File: src/rtl/note_player.sv
// note_player
//   Plays one note at a time for song_reader. A new_note strobe latches the note
//   index and its duration in beats, then the block counts beats down and
//   returns a one-cycle note_done pulse when the note expires. On each codec
//   sample request it may advance a phase accumulator by the step from the
//   external frequency ROM. One cycle later it reports the sample, either with
//   a sine-ROM address or as a muted sample.
//
//   Optional feature: define NOTE_PLAYER_GAP_EN to insert a one-beat muted gap
//   after every note. In that build, note_done is issued when the gap ends.
//
// Ports
//   clk, reset            system clock; asynchronous active-high reset
//   play                  1 = run, 0 = freeze beat count and phase
//   note, duration        note index (0 = rest) and length in beats
//   new_note              strobe that loads note/duration
//   beat                  beat tick
//   freq_step             phase increment for note_rom_addr (combinational ROM)
//   generate_next_sample  codec sample request
//   note_rom_addr         latched note, drives the frequency ROM
//   sample_addr           sine-ROM address taken from the top bits of phase
//   sample_valid, mute    sample pulse one cycle after each request; mute = zero sample
//   note_done             one-cycle pulse when the current note finishes
//   busy                  1 while a note (or its gap) is held
module note_player #(
   parameter int PHASE_W = 20,
   parameter int ADDR_W  = 10
) (
   input  logic               clk,
   input  logic               reset,
   input  logic               play,
   input  logic [5:0]         note,
   input  logic [5:0]         duration,
   input  logic               new_note,
   input  logic               beat,
   input  logic [PHASE_W-1:0] freq_step,
   input  logic               generate_next_sample,
   output logic [5:0]         note_rom_addr,
   output logic [ADDR_W-1:0]  sample_addr,
   output logic               sample_valid,
   output logic               mute,
   output logic               note_done,
   output logic               busy
);

   typedef enum logic [1:0] {
      IDLE = 2'd0,
      PLAY = 2'd1,
      GAP  = 2'd2
   } state_t;

   state_t              state_r;
   state_t              state_next_s;
   logic [5:0]          remaining_r;
   logic [PHASE_W-1:0]  phase_r;
   logic                done_next_s;
   logic                dec_s;
   logic                adv_s;

   // sine-ROM address is the top ADDR_W bits of the registered phase
   assign sample_addr = phase_r[PHASE_W-1 -: ADDR_W];

   // phase only advances for a sounding note while running; a coincident load wins
   assign adv_s = generate_next_sample && (state_r == PLAY) && play &&
                  (note_rom_addr != 6'd0) && !new_note;

   // next-state, beat decrement and note_done decision
   always_comb begin
      state_next_s = state_r;
      done_next_s  = 1'b0;
      dec_s        = 1'b0;
      case (state_r)
         IDLE: begin
            state_next_s = IDLE;
         end
         PLAY: begin
            if (beat && play) begin
               dec_s = 1'b1;
               if (remaining_r == 6'd1) begin
`ifdef NOTE_PLAYER_GAP_EN
                  state_next_s = GAP;
`else
                  state_next_s = IDLE;
                  done_next_s  = 1'b1;
`endif
               end else begin
                  state_next_s = PLAY;
               end
            end else begin
               state_next_s = PLAY;
            end
         end
`ifdef NOTE_PLAYER_GAP_EN
         GAP: begin
            if (beat && play) begin
               state_next_s = IDLE;
               done_next_s  = 1'b1;
            end else begin
               state_next_s = GAP;
            end
         end
`endif
         default: begin
            state_next_s = IDLE;
         end
      endcase
      // a load overrides the transition but keeps any done for the old note
      if (new_note) begin
         if (duration != 6'd0) begin
            state_next_s = PLAY;
         end else begin
            state_next_s = IDLE;
            done_next_s  = 1'b1;
         end
      end else begin
         dec_s = dec_s;
      end
   end

   // state, note/beat/phase registers and registered outputs
   always_ff @(posedge clk or posedge reset) begin
      if (reset) begin
         state_r       <= IDLE;
         remaining_r   <= 6'd0;
         phase_r       <= '0;
         note_rom_addr <= 6'd0;
         sample_valid  <= 1'b0;
         mute          <= 1'b0;
         note_done     <= 1'b0;
         busy          <= 1'b0;
      end else begin
         state_r      <= state_next_s;
         note_done    <= done_next_s;
         busy         <= (state_next_s != IDLE);
         sample_valid <= generate_next_sample;
         mute         <= !adv_s;
         if (new_note) begin
            note_rom_addr <= note;
            remaining_r   <= duration;
            phase_r       <= '0;
         end else begin
            if (dec_s) begin
               remaining_r <= remaining_r - 6'd1;
            end
            if (adv_s) begin
               phase_r <= phase_r + freq_step;
            end
         end
      end
   end

endmodule

File: config.mk
export PLATFORM = ihp-sg13g2
export DESIGN_NAME = note_player
export DESIGN_NICKNAME = d
export VERILOG_FILES = /design/src/rtl/note_player.sv
export SDC_FILE = /design/constraint.sdc
export NUM_CORES = 1
export LEC_CHECK = 0
export BUFFER_PORTS_ARGS = -buffer_cell sg13g2_buf_2
export CAP_MARGIN = 10
export CELL_PAD_IN_SITES_DETAIL_PLACEMENT = 0
export CELL_PAD_IN_SITES_GLOBAL_PLACEMENT = 1
export CORE_UTILIZATION = 44
export CTS_BUF_LIST = sg13g2_buf_4
export CTS_CLUSTER_DIAMETER = 40
export DETAILED_ROUTE_END_ITERATION = 8
export MAX_ROUTING_LAYER = Metal4
export PLACE_DENSITY_LB_ADDON = 0.1
export SLEW_MARGIN = 20
export SYNTH_ARGS = -nofsm -noshare
export SYNTH_HDL_FRONTEND = slang
export SYNTH_SLANG_ARGS = --single-unit
export TNS_END_PERCENT = 10
File: constraint.sdc
create_clock -name clk -period 2.3 [get_ports clk]
set_clock_uncertainty 0.1 [all_clocks]
set_input_delay 0.575 -clock clk [delete_from_list [all_inputs] [get_ports clk]]
set_output_delay 0.575 -clock clk [all_outputs]
set_load 0.005 [all_outputs]
File: ihp-sg13g2_excerpts/config.mk
# Excerpt of ihp-sg13g2/config.mk
# The design's config.mk overrides what is set with ?=.
export DONT_USE_CELLS += \
sg13g2_lgcp_1 \
sg13g2_sighold \
sg13g2_slgcp_1 \
sg13g2_dfrbp_2
export CORE_MARGIN ?= 17.5
export PLACE_DENSITY ?= 0.65
export MIN_ROUTING_LAYER    ?= Metal2
export MAX_ROUTING_LAYER    ?= Metal5
File: ihp-sg13g2_excerpts/tech.lef
# Excerpt of ihp-sg13g2/lef/sg13g2_tech.lef
LAYER Metal1
  TYPE ROUTING ;
  DIRECTION HORIZONTAL ;
  PITCH 0.42 ;
  WIDTH 0.16 ;
END Metal1
LAYER Metal2
  TYPE ROUTING ;
  DIRECTION VERTICAL ;
  PITCH 0.48 ;
  WIDTH 0.20 ;
END Metal2
LAYER Metal3
  TYPE ROUTING ;
  DIRECTION HORIZONTAL ;
  PITCH 0.42 ;
  WIDTH 0.20 ;
END Metal3
LAYER Metal4
  TYPE ROUTING ;
  DIRECTION VERTICAL ;
  PITCH 0.48 ;
  WIDTH 0.20 ;
END Metal4
LAYER Metal5
  TYPE ROUTING ;
  DIRECTION HORIZONTAL ;
  PITCH 0.42 ;
  WIDTH 0.20 ;
END Metal5
# Excerpt of ihp-sg13g2/lef/sg13g2_stdcell.lef
SITE CoreSite
  CLASS CORE ;
  SIZE 0.48 BY 3.78 ;
END CoreSite
File: ihp-sg13g2_excerpts/setRC.tcl
# Excerpt of ihp-sg13g2/setRC.tcl
# Resistance in kohm and capacitance in pF, per um of wire. Final timing uses extracted values instead.
set_layer_rc -layer Metal2 -resistance 2.53519E-03 -capacitance 1.69121E-04
set_layer_rc -layer Metal3 -resistance 1.54329E-03 -capacitance 1.82832E-04
set_layer_rc -layer Metal4 -resistance 6.31424E-04 -capacitance 1.66454E-04
set_layer_rc -layer Metal5 -resistance 6.84051E-04 -capacitance 8.57431E-05
set_wire_rc -signal -resistance 2.07259E-03 -capacitance 1.73072E-04
set_wire_rc -clock -resistance 2.48603E-03 -capacitance 1.44812E-04
File: ihp-sg13g2_excerpts/cells.lib
/* Excerpt of the cell library that the flow read, with its values unchanged. Cells: for some kinds
   of gate, the type with the most instances after synthesis of run 1. It also covers part of the
   worst setup path after synthesis of run 1. Some of that path's arcs have their delay table, with
   only the index points near the path's slews and loads. Where several tables fit an arc's edges,
   the slowest sets its delay; tables that set no delay on this path are left out. Other cells,
   attributes and tables are omitted. */
/* ihp-sg13g2/lib/sg13g2_stdcell_typ_1p20V_25C.lib */
library (sg13g2_stdcell_typ_1p20V_25C) {
  delay_model : table_lookup;
  capacitive_load_unit (1,pf);
  leakage_power_unit : "1pW";
  time_unit : "1ns";
  voltage_unit : "1V";
  input_threshold_pct_fall : 50;
  input_threshold_pct_rise : 50;
  nom_temperature : 25;
  nom_voltage : 1.2;
  output_threshold_pct_fall : 50;
  output_threshold_pct_rise : 50;
  slew_lower_threshold_pct_fall : 20;
  slew_lower_threshold_pct_rise : 20;
  slew_upper_threshold_pct_fall : 80;
  slew_upper_threshold_pct_rise : 80;
  operating_conditions (sg13g2_stdcell_typ_1p20V_25C) {
    process : 1;
    temperature : 25;
    voltage : 1.2;
  }
  lu_table_template (TIMING_DELAY_7x7ds1) {
    variable_1 : input_net_transition;
    variable_2 : total_output_net_capacitance;
  }
  cell (sg13g2_a221oi_1) {
    area : 14.5152;
    pin (Y) {
      direction : "output";
      function : "!((A1*A2)+(B1*B2)+C1)";
      max_capacitance : 0.3;
      timing () {
        related_pin : "A1";
        timing_sense : negative_unate;
        timing_type : combinational;
        when : "(A2 * B1 * !B2 * !C1)";
        cell_rise (TIMING_DELAY_7x7ds1) {
          index_1 ("0.0186, 0.0966");
          index_2 ("0.001, 0.0234, 0.039");
          values ( \
            "0.10679, 0.30735, 0.444921", \
            "0.135137, 0.3378, 0.475713" \
          );
        }
      }
      timing () {
        related_pin : "B1";
        timing_sense : negative_unate;
        timing_type : combinational;
        when : "(A1 * !A2 * B2 * !C1)";
        cell_fall (TIMING_DELAY_7x7ds1) {
          index_1 ("0.0186, 0.0966, 0.174");
          index_2 ("0.001, 0.0234, 0.039");
          values ( \
            "0.0456987, 0.140543, 0.204977", \
            "0.0772352, 0.182867, 0.247744", \
            "0.0973099, 0.22022, 0.288454" \
          );
        }
      }
    }
    pin (A1) {
      direction : "input";
      capacitance : 0.00296655;
      rise_capacitance : 0.00294125;
      fall_capacitance : 0.00299185;
    }
    pin (A2) {
      direction : "input";
      capacitance : 0.00300247;
      rise_capacitance : 0.00305076;
      fall_capacitance : 0.00295419;
    }
    pin (B1) {
      direction : "input";
      capacitance : 0.00292453;
      rise_capacitance : 0.00291621;
      fall_capacitance : 0.00293285;
    }
    pin (B2) {
      direction : "input";
      capacitance : 0.00302059;
      rise_capacitance : 0.00308525;
      fall_capacitance : 0.00295594;
    }
    pin (C1) {
      direction : "input";
      capacitance : 0.0028559;
      rise_capacitance : 0.00293337;
      fall_capacitance : 0.00277843;
    }
  }
  cell (sg13g2_a22oi_1) {
    area : 10.8486;
    pin (Y) {
      direction : "output";
      function : "!((A1*A2)+(B1*B2))";
      max_capacitance : 0.3;
      timing () {
        related_pin : "A1";
        timing_sense : negative_unate;
        timing_type : combinational;
        when : "(A2 * B1)";
        cell_fall (TIMING_DELAY_7x7ds1) {
          index_1 ("0.0186, 0.0966");
          index_2 ("0.001, 0.0234");
          values ( \
            "0.0444888, 0.13967", \
            "0.0760862, 0.181709" \
          );
        }
      }
    }
    pin (A1) {
      direction : "input";
      capacitance : 0.00310361;
      rise_capacitance : 0.00308057;
      fall_capacitance : 0.00312665;
    }
    pin (A2) {
      direction : "input";
      capacitance : 0.00309569;
      rise_capacitance : 0.00314706;
      fall_capacitance : 0.00304433;
    }
    pin (B1) {
      direction : "input";
      capacitance : 0.00303787;
      rise_capacitance : 0.00317505;
      fall_capacitance : 0.0029007;
    }
    pin (B2) {
      direction : "input";
      capacitance : 0.00301539;
      rise_capacitance : 0.00307879;
      fall_capacitance : 0.002952;
    }
  }
  cell (sg13g2_buf_8) {
    area : 23.5872;
    pin (X) {
      direction : "output";
      function : "A";
      max_capacitance : 2.4;
      timing () {
        related_pin : "A";
        timing_sense : positive_unate;
        timing_type : combinational;
        cell_rise (TIMING_DELAY_7x7ds1) {
          index_1 ("0.0186, 0.0966");
          index_2 ("0.001, 0.1872");
          values ( \
            "0.0558704, 0.128711", \
            "0.0936785, 0.167695" \
          );
        }
      }
    }
    pin (A) {
      direction : "input";
      capacitance : 0.00856578;
      rise_capacitance : 0.00870885;
      fall_capacitance : 0.00842272;
    }
  }
  cell (sg13g2_dfrbpq_1) {
    area : 48.9888;
    cell_leakage_power : 510.516;
    pin (Q) {
      direction : "output";
      function : "IQ";
      max_capacitance : 0.3;
    }
    pin (CLK) {
      direction : "input";
      capacitance : 0.00276968;
      rise_capacitance : 0.00296935;
      fall_capacitance : 0.00253673;
    }
    pin (D) {
      direction : "input";
      capacitance : 0.00141962;
      rise_capacitance : 0.00140953;
      fall_capacitance : 0.00142972;
    }
    pin (RESET_B) {
      direction : "input";
      capacitance : 0.00508666;
      rise_capacitance : 0.00509659;
      fall_capacitance : 0.00507838;
    }
    ff (IQ,IQN) {
      clear : "RESET_B'";
      clocked_on : "CLK";
      next_state : "D";
    }
  }
  cell (sg13g2_nand2_1) {
    area : 7.2576;
    cell_leakage_power : 81.2456;
    pin (Y) {
      direction : "output";
      function : "!(A*B)";
      max_capacitance : 0.3;
    }
    pin (A) {
      direction : "input";
      capacitance : 0.00288593;
      rise_capacitance : 0.00292764;
      fall_capacitance : 0.00284422;
    }
    pin (B) {
      direction : "input";
      capacitance : 0.00297812;
      rise_capacitance : 0.00309603;
      fall_capacitance : 0.0028602;
    }
  }
  cell (sg13g2_nor2_1) {
    area : 7.2576;
    cell_leakage_power : 82.9235;
    pin (Y) {
      direction : "output";
      function : "!(A+B)";
      max_capacitance : 0.3;
    }
    pin (A) {
      direction : "input";
      capacitance : 0.00304068;
      rise_capacitance : 0.00301218;
      fall_capacitance : 0.00306918;
    }
    pin (B) {
      direction : "input";
      capacitance : 0.00291906;
      rise_capacitance : 0.00299277;
      fall_capacitance : 0.00284534;
    }
  }
  cell (sg13g2_o21ai_1) {
    area : 9.072;
    cell_leakage_power : 126.64;
    pin (Y) {
      direction : "output";
      function : "!((A1+A2)*B1)";
      max_capacitance : 0.3;
      timing () {
        related_pin : "A2";
        timing_sense : negative_unate;
        timing_type : combinational;
        cell_rise (TIMING_DELAY_7x7ds1) {
          index_1 ("0.0186, 0.0966");
          index_2 ("0.001, 0.0234, 0.039");
          values ( \
            "0.0584838, 0.216364, 0.323736", \
            "0.0878974, 0.251992, 0.359716" \
          );
        }
      }
    }
    pin (A1) {
      direction : "input";
      capacitance : 0.00337155;
      rise_capacitance : 0.00346418;
      fall_capacitance : 0.00327892;
    }
    pin (A2) {
      direction : "input";
      capacitance : 0.0033406;
      rise_capacitance : 0.00352754;
      fall_capacitance : 0.00315366;
    }
    pin (B1) {
      direction : "input";
      capacitance : 0.00320963;
      rise_capacitance : 0.00329962;
      fall_capacitance : 0.00311964;
    }
  }
  cell (sg13g2_or2_1) {
    area : 9.072;
    pin (X) {
      direction : "output";
      function : "(A+B)";
      max_capacitance : 0.3;
      timing () {
        related_pin : "A";
        timing_sense : positive_unate;
        timing_type : combinational;
        cell_fall (TIMING_DELAY_7x7ds1) {
          index_1 ("0.0966, 0.174");
          index_2 ("0.001, 0.0234, 0.039");
          values ( \
            "0.122088, 0.187558, 0.223618", \
            "0.142595, 0.209748, 0.246085" \
          );
        }
      }
    }
    pin (A) {
      direction : "input";
      capacitance : 0.00246875;
      rise_capacitance : 0.0024593;
      fall_capacitance : 0.00247819;
    }
    pin (B) {
      direction : "input";
      capacitance : 0.00229712;
      rise_capacitance : 0.00234896;
      fall_capacitance : 0.00224527;
    }
  }
  cell (sg13g2_or4_1) {
    area : 14.5152;
    pin (X) {
      direction : "output";
      function : "(A+B+C+D)";
      max_capacitance : 0.3;
      timing () {
        related_pin : "B";
        timing_sense : positive_unate;
        timing_type : combinational;
        cell_fall (TIMING_DELAY_7x7ds1) {
          index_1 ("0.0186, 0.0966");
          index_2 ("0.001, 0.0234");
          values ( \
            "0.181325, 0.268258", \
            "0.207851, 0.294941" \
          );
        }
      }
    }
    pin (A) {
      direction : "input";
      capacitance : 0.00258785;
      rise_capacitance : 0.00260102;
      fall_capacitance : 0.00257468;
    }
    pin (B) {
      direction : "input";
      capacitance : 0.00249715;
      rise_capacitance : 0.00253225;
      fall_capacitance : 0.00246206;
    }
    pin (C) {
      direction : "input";
      capacitance : 0.00246439;
      rise_capacitance : 0.00251537;
      fall_capacitance : 0.00241342;
    }
    pin (D) {
      direction : "input";
      capacitance : 0.00238229;
      rise_capacitance : 0.00248657;
      fall_capacitance : 0.00227801;
    }
  }
}
Word level (Yosys, flattened, before mapping)
Cells that the tools add are included.
{ "word_totals": {"n_memories": 0, "ram_bits": 0, "inputBits": 38, "latchBits": 0, "elab_cells": 40, "regBits": 38, "output_inout_bits": 20, "romBits": 0} }
{ "op_classes": {"div_mod_pow": 0, "n_mux": 16, "n_eq_ne": 2, "n_shift": 0, "addsub": 2, "n_reduce_logical": 12, "n_bitwise": 0, "magnitude_cmp": 0, "multipliers": 0} }
{ "op_table": {"columns": ["operator", "count"], "rows": [
  ["two-way mux 20 bit", 2],
  ["adder 20 bit", 1],
  ["two-way mux 6 bit", 2],
  ["nonzero test 6 bit", 2],
  ["two-way mux 1 bit", 9],
  ["equality test 6 x 1 -> 1 bit, second input constant", 1],
  ["two-way mux 2 bit", 3],
  ["nonzero test 2 bit", 3],
  ["subtractor 6 x 1 -> 6 bit, second input constant", 1],
  ["logical AND 1 bit", 5],
  ["equality test 2 x 1 -> 1 bit, second input constant", 1],
  ["logical NOT 1 bit", 2]
]} }

Depth between registers and ports, before layout
Gate-level depths: netlist of run 1.
{ "depth": {"depth_word": 7, "ltp_mapped": 11, "mapped_depth_nobuf": 9} }

Worst setup path before layout of run 1
No wires, ideal clock.
{ "synth_timing": {"path_type": "input to register", "from": "input freq_step[1]", "to": "register phase_r[14]", "setup_time_ps": 124, "slack_ps": 168, "path_stages": 10, "t_arrival_ps": 1908, "cell_sequence": "a22oi_1 or4_1 a221oi_1 or4_1 buf_8 a221oi_1 or2_1 o21ai_1 o21ai_1 or4_1"} }
{ "synth_between": {"elab_chain_len": 3} }
{ "synth_lines": {"columns": ["element", "line", "rtl"], "rows": [
  ["start, declared", "36", "input logic [PHASE_W-1:0] freq_step,"],
  ["adder 20 bit", "146", "phase_r <= phase_r + freq_step;"],
  ["two-way mux 20 bit", "145", "if (adv_s) begin"],
  ["two-way mux 20 bit", "137", "if (new_note) begin"],
  ["end signal, assigned", "146", null],
  ["end, declared", "55", "logic [PHASE_W-1:0] phase_r;"]
]} }
Every way passes these cells. The select of a mux whose other input is x is not followed.
A chain may end at the register's enable or synchronous reset.

Final worst setup path of run 1
Same ends and word-level chain as after synthesis.

Use of the excerpt's cells after synthesis of run 1
{ "synth_cell_usage": {"columns": ["lib_cell", "count", "area_um2"], "rows": [
  ["nor2_1", 46, 333.8],
  ["dfrbpq_1", 36, 1763.6],
  ["nand2_1", 35, 254.0],
  ["o21ai_1", 25, 226.8],
  ["or4_1", 9, 130.6],
  ["or2_1", 9, 81.6],
  ["a22oi_1", 7, 75.9],
  ["a221oi_1", 5, 72.6],
  ["buf_8", 1, 23.6],
  ["other types (20)", 168, 1779.9],
  ["total", 341, 4742.6]
]} }

Cell delays on the worst setup path before layout of run 1
No wires, ideal clock.
{ "synth_path_start": {"path_type": "input to register", "input_arrival_ns": 0.5750} }
{ "synth_path_arcs": {"columns": ["lib_cell", "pins", "edge_in_out", "input_slew_ns", "fanout", "output_load_pF", "arc_delay_ns", "t_out_ns"], "rows": [
  ["a22oi_1", "A1 to Y", "rise to fall", 0.0000, 2, 0.0055, 0.0557, 0.6307],
  ["or4_1", "B to X", "fall to fall", 0.0638, 4, 0.0121, 0.2398, 0.8705],
  ["a221oi_1", "A1 to Y", "fall to rise", 0.0711, 2, 0.0056, 0.1671, 1.0376],
  ["or4_1", "A to X", "rise to rise", 0.1391, 1, 0.0087, 0.1511, 1.1887],
  ["buf_8", "A to X", "rise to rise", 0.0509, 7, 0.0207, 0.0793, 1.2680],
  ["a221oi_1", "B1 to Y", "rise to fall", 0.0253, 3, 0.0082, 0.0791, 1.3470],
  ["or2_1", "A to X", "fall to fall", 0.0995, 2, 0.0082, 0.1440, 1.4910],
  ["o21ai_1", "A2 to Y", "fall to rise", 0.0438, 4, 0.0120, 0.1464, 1.6374],
  ["o21ai_1", "A1 to Y", "rise to fall", 0.1546, 1, 0.0024, 0.0928, 1.7302],
  ["or4_1", "C to X", "fall to fall", 0.0500, 1, 0.0014, 0.1782, 1.9085]
]} }
{ "synth_path_end": {"t_arrival_ns": 1.9085, "required_ns": 2.0761, "slack_ns": 0.1676} }

==> metrics.yaml, run 1 <==
run_status:
  outcome: "finished, final reports clean"
layout:
  layout-drive-gt1-share: 0.1667
  instances_no_fill: 414
  n_antenna_cell: 0
  final_common_cell: "buf_2"
  fin_nets: 450
  multi_input_area_um2: 2711
  syn2layout_area_growth_pct: 14.23
  final-seq-area_um2: 1764
  mostFrequentLayoutCells: "buf_2 (57), nor2_1 (46), dfrbpq_1 (36)"
  fin_util: 0.5144
  fillers: 656
clock_network:
  post-cts-setup-buffers: 0
  cts-resized-gates: 0
  cts_inserted_buffers: 9
  cts-root-buf: "buf_4"
  cts_hold_buf: 0
  cts_sinks: 36
  cts_tree: "done"
  cts_buffer_depth: 2
  htreeDepth: 3
  clkLatencyLatePin_ps: 220
  path_clk_slew_ps: 40
setup_path:
  endpoint_kind: "register"
  cpMostUsedCell: "or4_1"
  required_ps: 2310
  cp_slowest_cell: "or4_1"
  worstSetupStartpointType: "input port"
  path_class: "in2reg"
  cp_cell_sequence: "buf_2 > a22oi_1 > or4_1 > a221oi_1 > or4_1 > a221oi_1 > or2_1 > o21ai_1 > o21ai_1 > or4_1"
  cpPeakStageDelay_ps: 240
  worstPathMaxFanout: 7
  critPathArrivalTime_ps: 2120
die:
  die_w_um: 138.8
  nWellTaps: 0
  ioPinCount: 58
  dieArea_um2: 19270
  start_util: 0.4503
  rows: 27
  die_h_um: 138.8
  core_um2: 10530
min_path:
  hp-class: "reg2reg"
global_routing:
  grt_overflow_total: 0
  grt_pass1_vias: 2565
  grt_pass1_wl_um: 15500
  grt_max_degree: 9
  track_usage: 0.09804
  grt_antenna_before_repair: 0
timing:
  rsz0062_at_grt: "false"
  period_share: 0.9196
  hold_viol: 0
  period_needed_ps: 2115
  hold_slack_ps: 232.8
  worst_pin_slew_ps: 304.4
  timing.final.max_slew_violations: 0
  slew_headroom: 0.8786
  drv_fanout: 0
  finalSetupViolations: 0
  setup_tns_ps: 0
  max_freq_mhz: 472.8
job:
  maxCapViolations: 0
synth:
  netlist.top_cell.by_area: "dfrbpq_1"
  syn_inst: 341
  synth_top_flop_cell: "dfrbpq_1"
  synth-seq-cells: 36
  yosysWarnings: 1
  synthTopCellsByArea: "dfrbpq_1 (37%), nor2_1 (7.0%), xnor2_1 (6.1%)"
  synth_seq_area_share: 0.3719
  synth_top_area_frac: 0.3719
  synth_cell_types: 29
  syn_avg_cell_area_um2: 13.91
  synthesis.nets: 379
  synth_area_um2: 4743
place:
  io_buffers: 57
  placed_cells: 401
  detailed_place_hpwl_um: 7664
  gp_congestion: 0.5808
drt:
  wl_per_cell_um: 23.02
  first_pass_iters: 4
  routed_wl_um: 9532
  drc: 0
  via_per_inst: 5.961
  dr.first_iter.drc_count: 149
  vias: 2468
  ant_nets: 0
power_and_ir_drop:
  power.density_nw_per_um2: 281.6
  vdd_drop_max_v: 0.005474
  power_leakage_nw: 337.3
[cells by family (layout without fill, tap and decap cells)]
group	count (synthesis)	count (layout)	share of synthesized area
flops	36	36	0.3719
xor+xnor	28	28	0.08570
compound gates	63	63	0.1358
mux	9	9	0.03443
buf+inv	38	111	0.05662
simple gates	167	167	0.3156
[cells in the mapped netlist, drive strengths merged (7+ instances only)]
master,instances
a21oi,20
a22oi,7
and2,7
buf,21
dfrbpq,36
inv,17
mux2,9
nand2,35
nand3,10
nor2,46
nor2b,10
nor3,8
nor4,10
o21ai,25
or2,9
or4,9
xnor2,20
xor2,8
[flip-flops by register name (all words and copies together), names as in the netlist]
signal         cells
mute               1
note_rom_addr      6
phase_r           20
remaining_r        6
note_done          1
busy               1
sample_valid       1
[power breakdown]
part | switching [mW] | internal, mW
combinational | 0.147 | 0.131
sequential | 0.0381 | 0.905
clock | 0.155 | 0.149
total | 0.340 | 1.19
[per-stage QoR]
step / power, mW / worst slack (ps) / area [um2]
global route: 1.608 / 123.0 / 5418
CTS: 1.544 / 220.0 / 5418
finish: 1.525 / 184.9 / 5418
global placement: 1.229 / 25.22 / 5265
floorplan: 1.136 / 167.6 / 4743
detailed placement: 1.233 / -22.48 / 5265
[metal layers]
layer / up-vias / share of wire / GRT usage / wire length, um
Metal1: 1342 / - / - / -
Metal2: 1088 / 0.54 / 0.1822 / 5147
Metal3: 38 / 0.44 / 0.1084 / 4191
Metal4: 0 / 0.020 / 0 / 193
Metal5: - / 0 / - / 0
[cell type report]
| cell class | instances | share of cell area |
|---|---|---|
| clock buffer | 9 | 0.02411 |
| clock inverter | 4 | 0.004019 |
| inverter | 17 | 0.01708 |
| multi-input combinational | 267 | 0.5003 |
| sequential | 36 | 0.3255 |
| timing repair buffer | 81 | 0.1289 |
[final timing paths]
check,startpoint,end,slack (ps),cells past startpoint
worst min-delay path,note_rom_addr[5],note_rom_addr[5],230,1
worst max register to register,phase_r[1],phase_r[14],390,9
worst max-delay path,freq_step[1],phase_r[14],180,10
max in group asynchronous,reset,busy,1100,4
min in group asynchronous,reset,phase_r[2],600,2
worst min register to register,note_rom_addr[5],note_rom_addr[5],230,1
[critical path, delay by kind of cell]
family | cells | cell delay (ps)
simple gates | 4 | 800
buf+inv | 1 | 70
compound gates | 5 | 680
Power figures use the tool's default switching activity.
==> run 2, diff against run 1 <==
--- a/config.mk
+++ b/config.mk
@@ -5,11 +5,12 @@
 export SDC_FILE = /design/constraint.sdc
 export NUM_CORES = 1
 export LEC_CHECK = 0
+export ABC_AREA = 1
 export BUFFER_PORTS_ARGS = -buffer_cell sg13g2_buf_2
 export CAP_MARGIN = 10
 export CELL_PAD_IN_SITES_DETAIL_PLACEMENT = 0
 export CELL_PAD_IN_SITES_GLOBAL_PLACEMENT = 1
-export CORE_UTILIZATION = 44
+export CORE_UTILIZATION = 42
 export CTS_BUF_LIST = sg13g2_buf_4
 export CTS_CLUSTER_DIAMETER = 40
 export DETAILED_ROUTE_END_ITERATION = 8
==> metrics.yaml, run 2 <==
setup_path:
  critPathCapture: "phase_r[18]"  # was phase_r[14]
  critPathArrivalTime_ps: 2120  # about the same
  rrSetupSlack_ps: 410  # was 390 ps
  setup.worst_path.start: "freq_step[0]"  # was freq_step[1]
  rr_worst_depth: 24  # was 9
  r2r_end: "phase_r[18]"  # was phase_r[14]
  path_class: "in2reg"  # unchanged
  endpoint_kind: "register"  # unchanged
  crit-reg2reg-launch: "phase_r[0]"  # was phase_r[1]
  required_ps: 2310  # about the same
  worstPathMaxFanout: 3  # was 7
  worstSetupStartpointType: "input port"  # unchanged
layout:
  mostFrequentLayoutCells: "nand2_1 (64), inv_1 (59), buf_2 (58)"  # was buf_2 (57), nor2_1 (46), dfrbpq_1 (36)
  n_antenna_cell: 0  # unchanged
  instances_no_fill: 423  # was 414
  largest_reg_flops: 20  # unchanged
  largest-register: "phase_r"  # unchanged
  fin_nets: 459  # was 450
  top_regs: "phase_r (20), note_rom_addr (6), remaining_r (6)"  # unchanged
  layout-drive-gt1-share: 0.2270  # was 0.1667
  syn2layout_area_growth_pct: 17.87  # was 14.23%
  final_common_cell: "nand2_1"  # was buf_2
  fin_util: 0.5110  # was 0.5144
clock_network:
  cts_buffer_depth: 2  # unchanged
  cts_hold_buf: 0  # unchanged
  cts-root-buf: "buf_4"  # unchanged
  cts_tree: "done"  # unchanged
  cts_inserted_buffers: 9  # unchanged
  post-cts-setup-buffers: 0  # unchanged
  clkLatencyLatePin_ps: 220  # about the same
  htreeDepth: 3  # unchanged
  cts_sinks: 36  # unchanged
  path_clk_slew_ps: 40  # about the same
  cts-resized-gates: 0  # unchanged
synth:
  syn_inst: 338  # was 341
  synth_top_area_frac: 0.4126  # was 0.3719
  synth_area_um2: 4275  # was 4743 um2
  synth-seq-cells: 36  # unchanged
  synth_top_flop_cell: "dfrbpq_1"  # unchanged
  synthTopCellsByArea: "dfrbpq_1 (41%), nand2_1 (11%), o21ai_1 (8.3%)"  # was dfrbpq_1 (37%), nor2_1 (7.0%), xnor2_1 (6.1%)
  synthesis.nets: 376  # was 379
  synth_common_cells: "nand2_1 (64), inv_1 (55), o21ai_1 (39)"  # was nor2_1 (46), dfrbpq_1 (36), nand2_1 (35)
  synth_seq_area_share: 0.4126  # was 0.3719
  synth_cell_types: 26  # was 29
  netlist.top_cell.by_area: "dfrbpq_1"  # unchanged
  yosysWarnings: 1  # unchanged
  syn_avg_cell_area_um2: 12.65  # was 13.91 um2
  synthMostInstantiatedCell: "nand2_1"  # was nor2_1
drt:
  vias: 2212  # was 2,468
  drc: 0  # unchanged
  routed_wl_um: 8028  # was 9532 um
  wl_per_cell_um: 18.98  # was 23.02 um
  via_per_inst: 5.229  # was 5.961
  dr.first_iter.drc_count: 65  # was 149
  first_pass_iters: 4  # unchanged
  ant_nets: 0  # unchanged
timing:
  worst_pin_slew_ps: 279.0  # was 304.4 ps
  max_freq_mhz: 474.2  # was 472.8 MHz
  timing.final.max_slew_violations: 0  # unchanged
  setup_tns_ps: 0  # unchanged
  period_share: 0.9168  # was 0.9196
  hold_viol: 0  # unchanged
  slew_headroom: 0.8887  # was 0.8786
  hold_slack_ps: 197.4  # was 232.8 ps
  rsz0062_at_grt: "false"  # unchanged
  drv_fanout: 0  # unchanged
  period_needed_ps: 2109  # was 2115 ps
  finalSetupViolations: 0  # unchanged
power_and_ir_drop:
  power.density_nw_per_um2: 291.6  # was 281.6 nW/um2
  vdd_drop_max_v: 0.006972  # was 0.005474 V
  p_total_mw: 1.469  # was 1.525 mW
  power_leakage_nw: 322.4  # was 337.3 nW
global_routing:
  grt_max_degree: 9  # unchanged
  grt_pass1_wl_um: 12840  # was 15,500 um
  grt_pass1_vias: 2284  # was 2,565
  grt_antenna_before_repair: 0  # unchanged
  grt_overflow_total: 0  # unchanged
  track_usage: 0.08636  # was 0.09804
die:
  rows: 26  # was 27
  die_w_um: 135.9  # was 138.8 um
  ioPinCount: 58  # unchanged
  start_util: 0.4336  # was 0.4503
  die_h_um: 135.9  # was 138.8 um
  dieArea_um2: 18460  # was 19,270 um2
  nWellTaps: 0  # unchanged
  core_um2: 9859  # was 10,530 um2
min_path:
  hp-class: "reg2reg"  # unchanged
place:
  gp_congestion: 0.6365  # was 0.5808
  placed_cells: 410  # was 401
  detailed_place_hpwl_um: 6413  # was 7664 um
  io_buffers: 57  # unchanged
job:
  maxCapViolations: 0  # unchanged
run_status:
  outcome: "finished, final reports clean"  # unchanged
-- run 2: worst min-delay path by stage --
stage / cells past startpoint / endpoint / start / slack, ps
6_report: 2 / phase_r[0] / phase_r[0] / 200
5_1_grt: 2 / phase_r[0] / phase_r[0] / 210
4_1_cts: 2 / phase_r[0] / phase_r[0] / 200
3_5_place_dp: 2 / phase_r[0] / phase_r[0] / 190
3_3_place_gp: 2 / phase_r[0] / phase_r[0] / 190
2_1_floorplan: 2 / phase_r[0] / phase_r[0] / 170
-- run 2: logic make-up after synthesis --
logic type / count (synthesis) / synth area share
mux: 2 / 0.008489
compound gates: 60 / 0.1311
flops: 36 / 0.4126
buf+inv: 69 / 0.09763
xor+xnor: 8 / 0.02717
simple gates: 163 / 0.3230
-- run 2: final cells by class --
class	count	area, um2
Fill cell	611	4821
Inverter	55	299.4
Clock inverter	4	21.77
Multi-Input combinational cell	233	2094
Sequential cell	36	1764
Timing Repair Buffer	86	729.4
Clock buffer	9	130.6
-- run 2: worst max-delay path: stages --
cell,delay (ps)
buf_2,70
nand2_2,50
o21ai_1,150
nand2_2,90
nand2_2,50
nand2_2,50
nand2_2,40
nand2_2,50
nand2_2,40
nand3_1,120
nand2_2,60
nand3_1,90
nand2_1,70
nand2_1,70
nand2_2,50
nand2_2,50
nand2_2,40
nand2_2,50
nand2_2,40
nand2_2,50
nand2_2,50
nand2b_1,60
o21ai_1,40
nand3_1,80
nand2_1,40
-- run 2: metal layers --
metal / vias up / global-route usage / part of all wire / wire length, um
Metal2: 938 / 0.1557 / 0.55 / 4448
Metal4: 0 / 0 / 0.012 / 96
Metal5: - / - / 0 / 0
Metal3: 18 / 0.09941 / 0.43 / 3483
Metal1: 1256 / - / - / -
-- run 2: stage by stage --
stage | worst slack (ps) | instance area (um2)
2_1_floorplan | 161.3 | 4275
3_3_place_gp | -3.117 | 4886
3_5_place_dp | -46.27 | 4886
4_1_cts | 191.9 | 5039
5_1_grt | 28.44 | 5039
6_report | 191.3 | 5039
-- run 2: power breakdown --
| part | internal [mW] | switching (mW) | total (mW) |
|---|---|---|---|
| combinational | 0.105 | 0.134 | 0.239 |
| sequential | 0.903 | 0.0257 | 0.928 |
| clock | 0.149 | 0.153 | 0.302 |
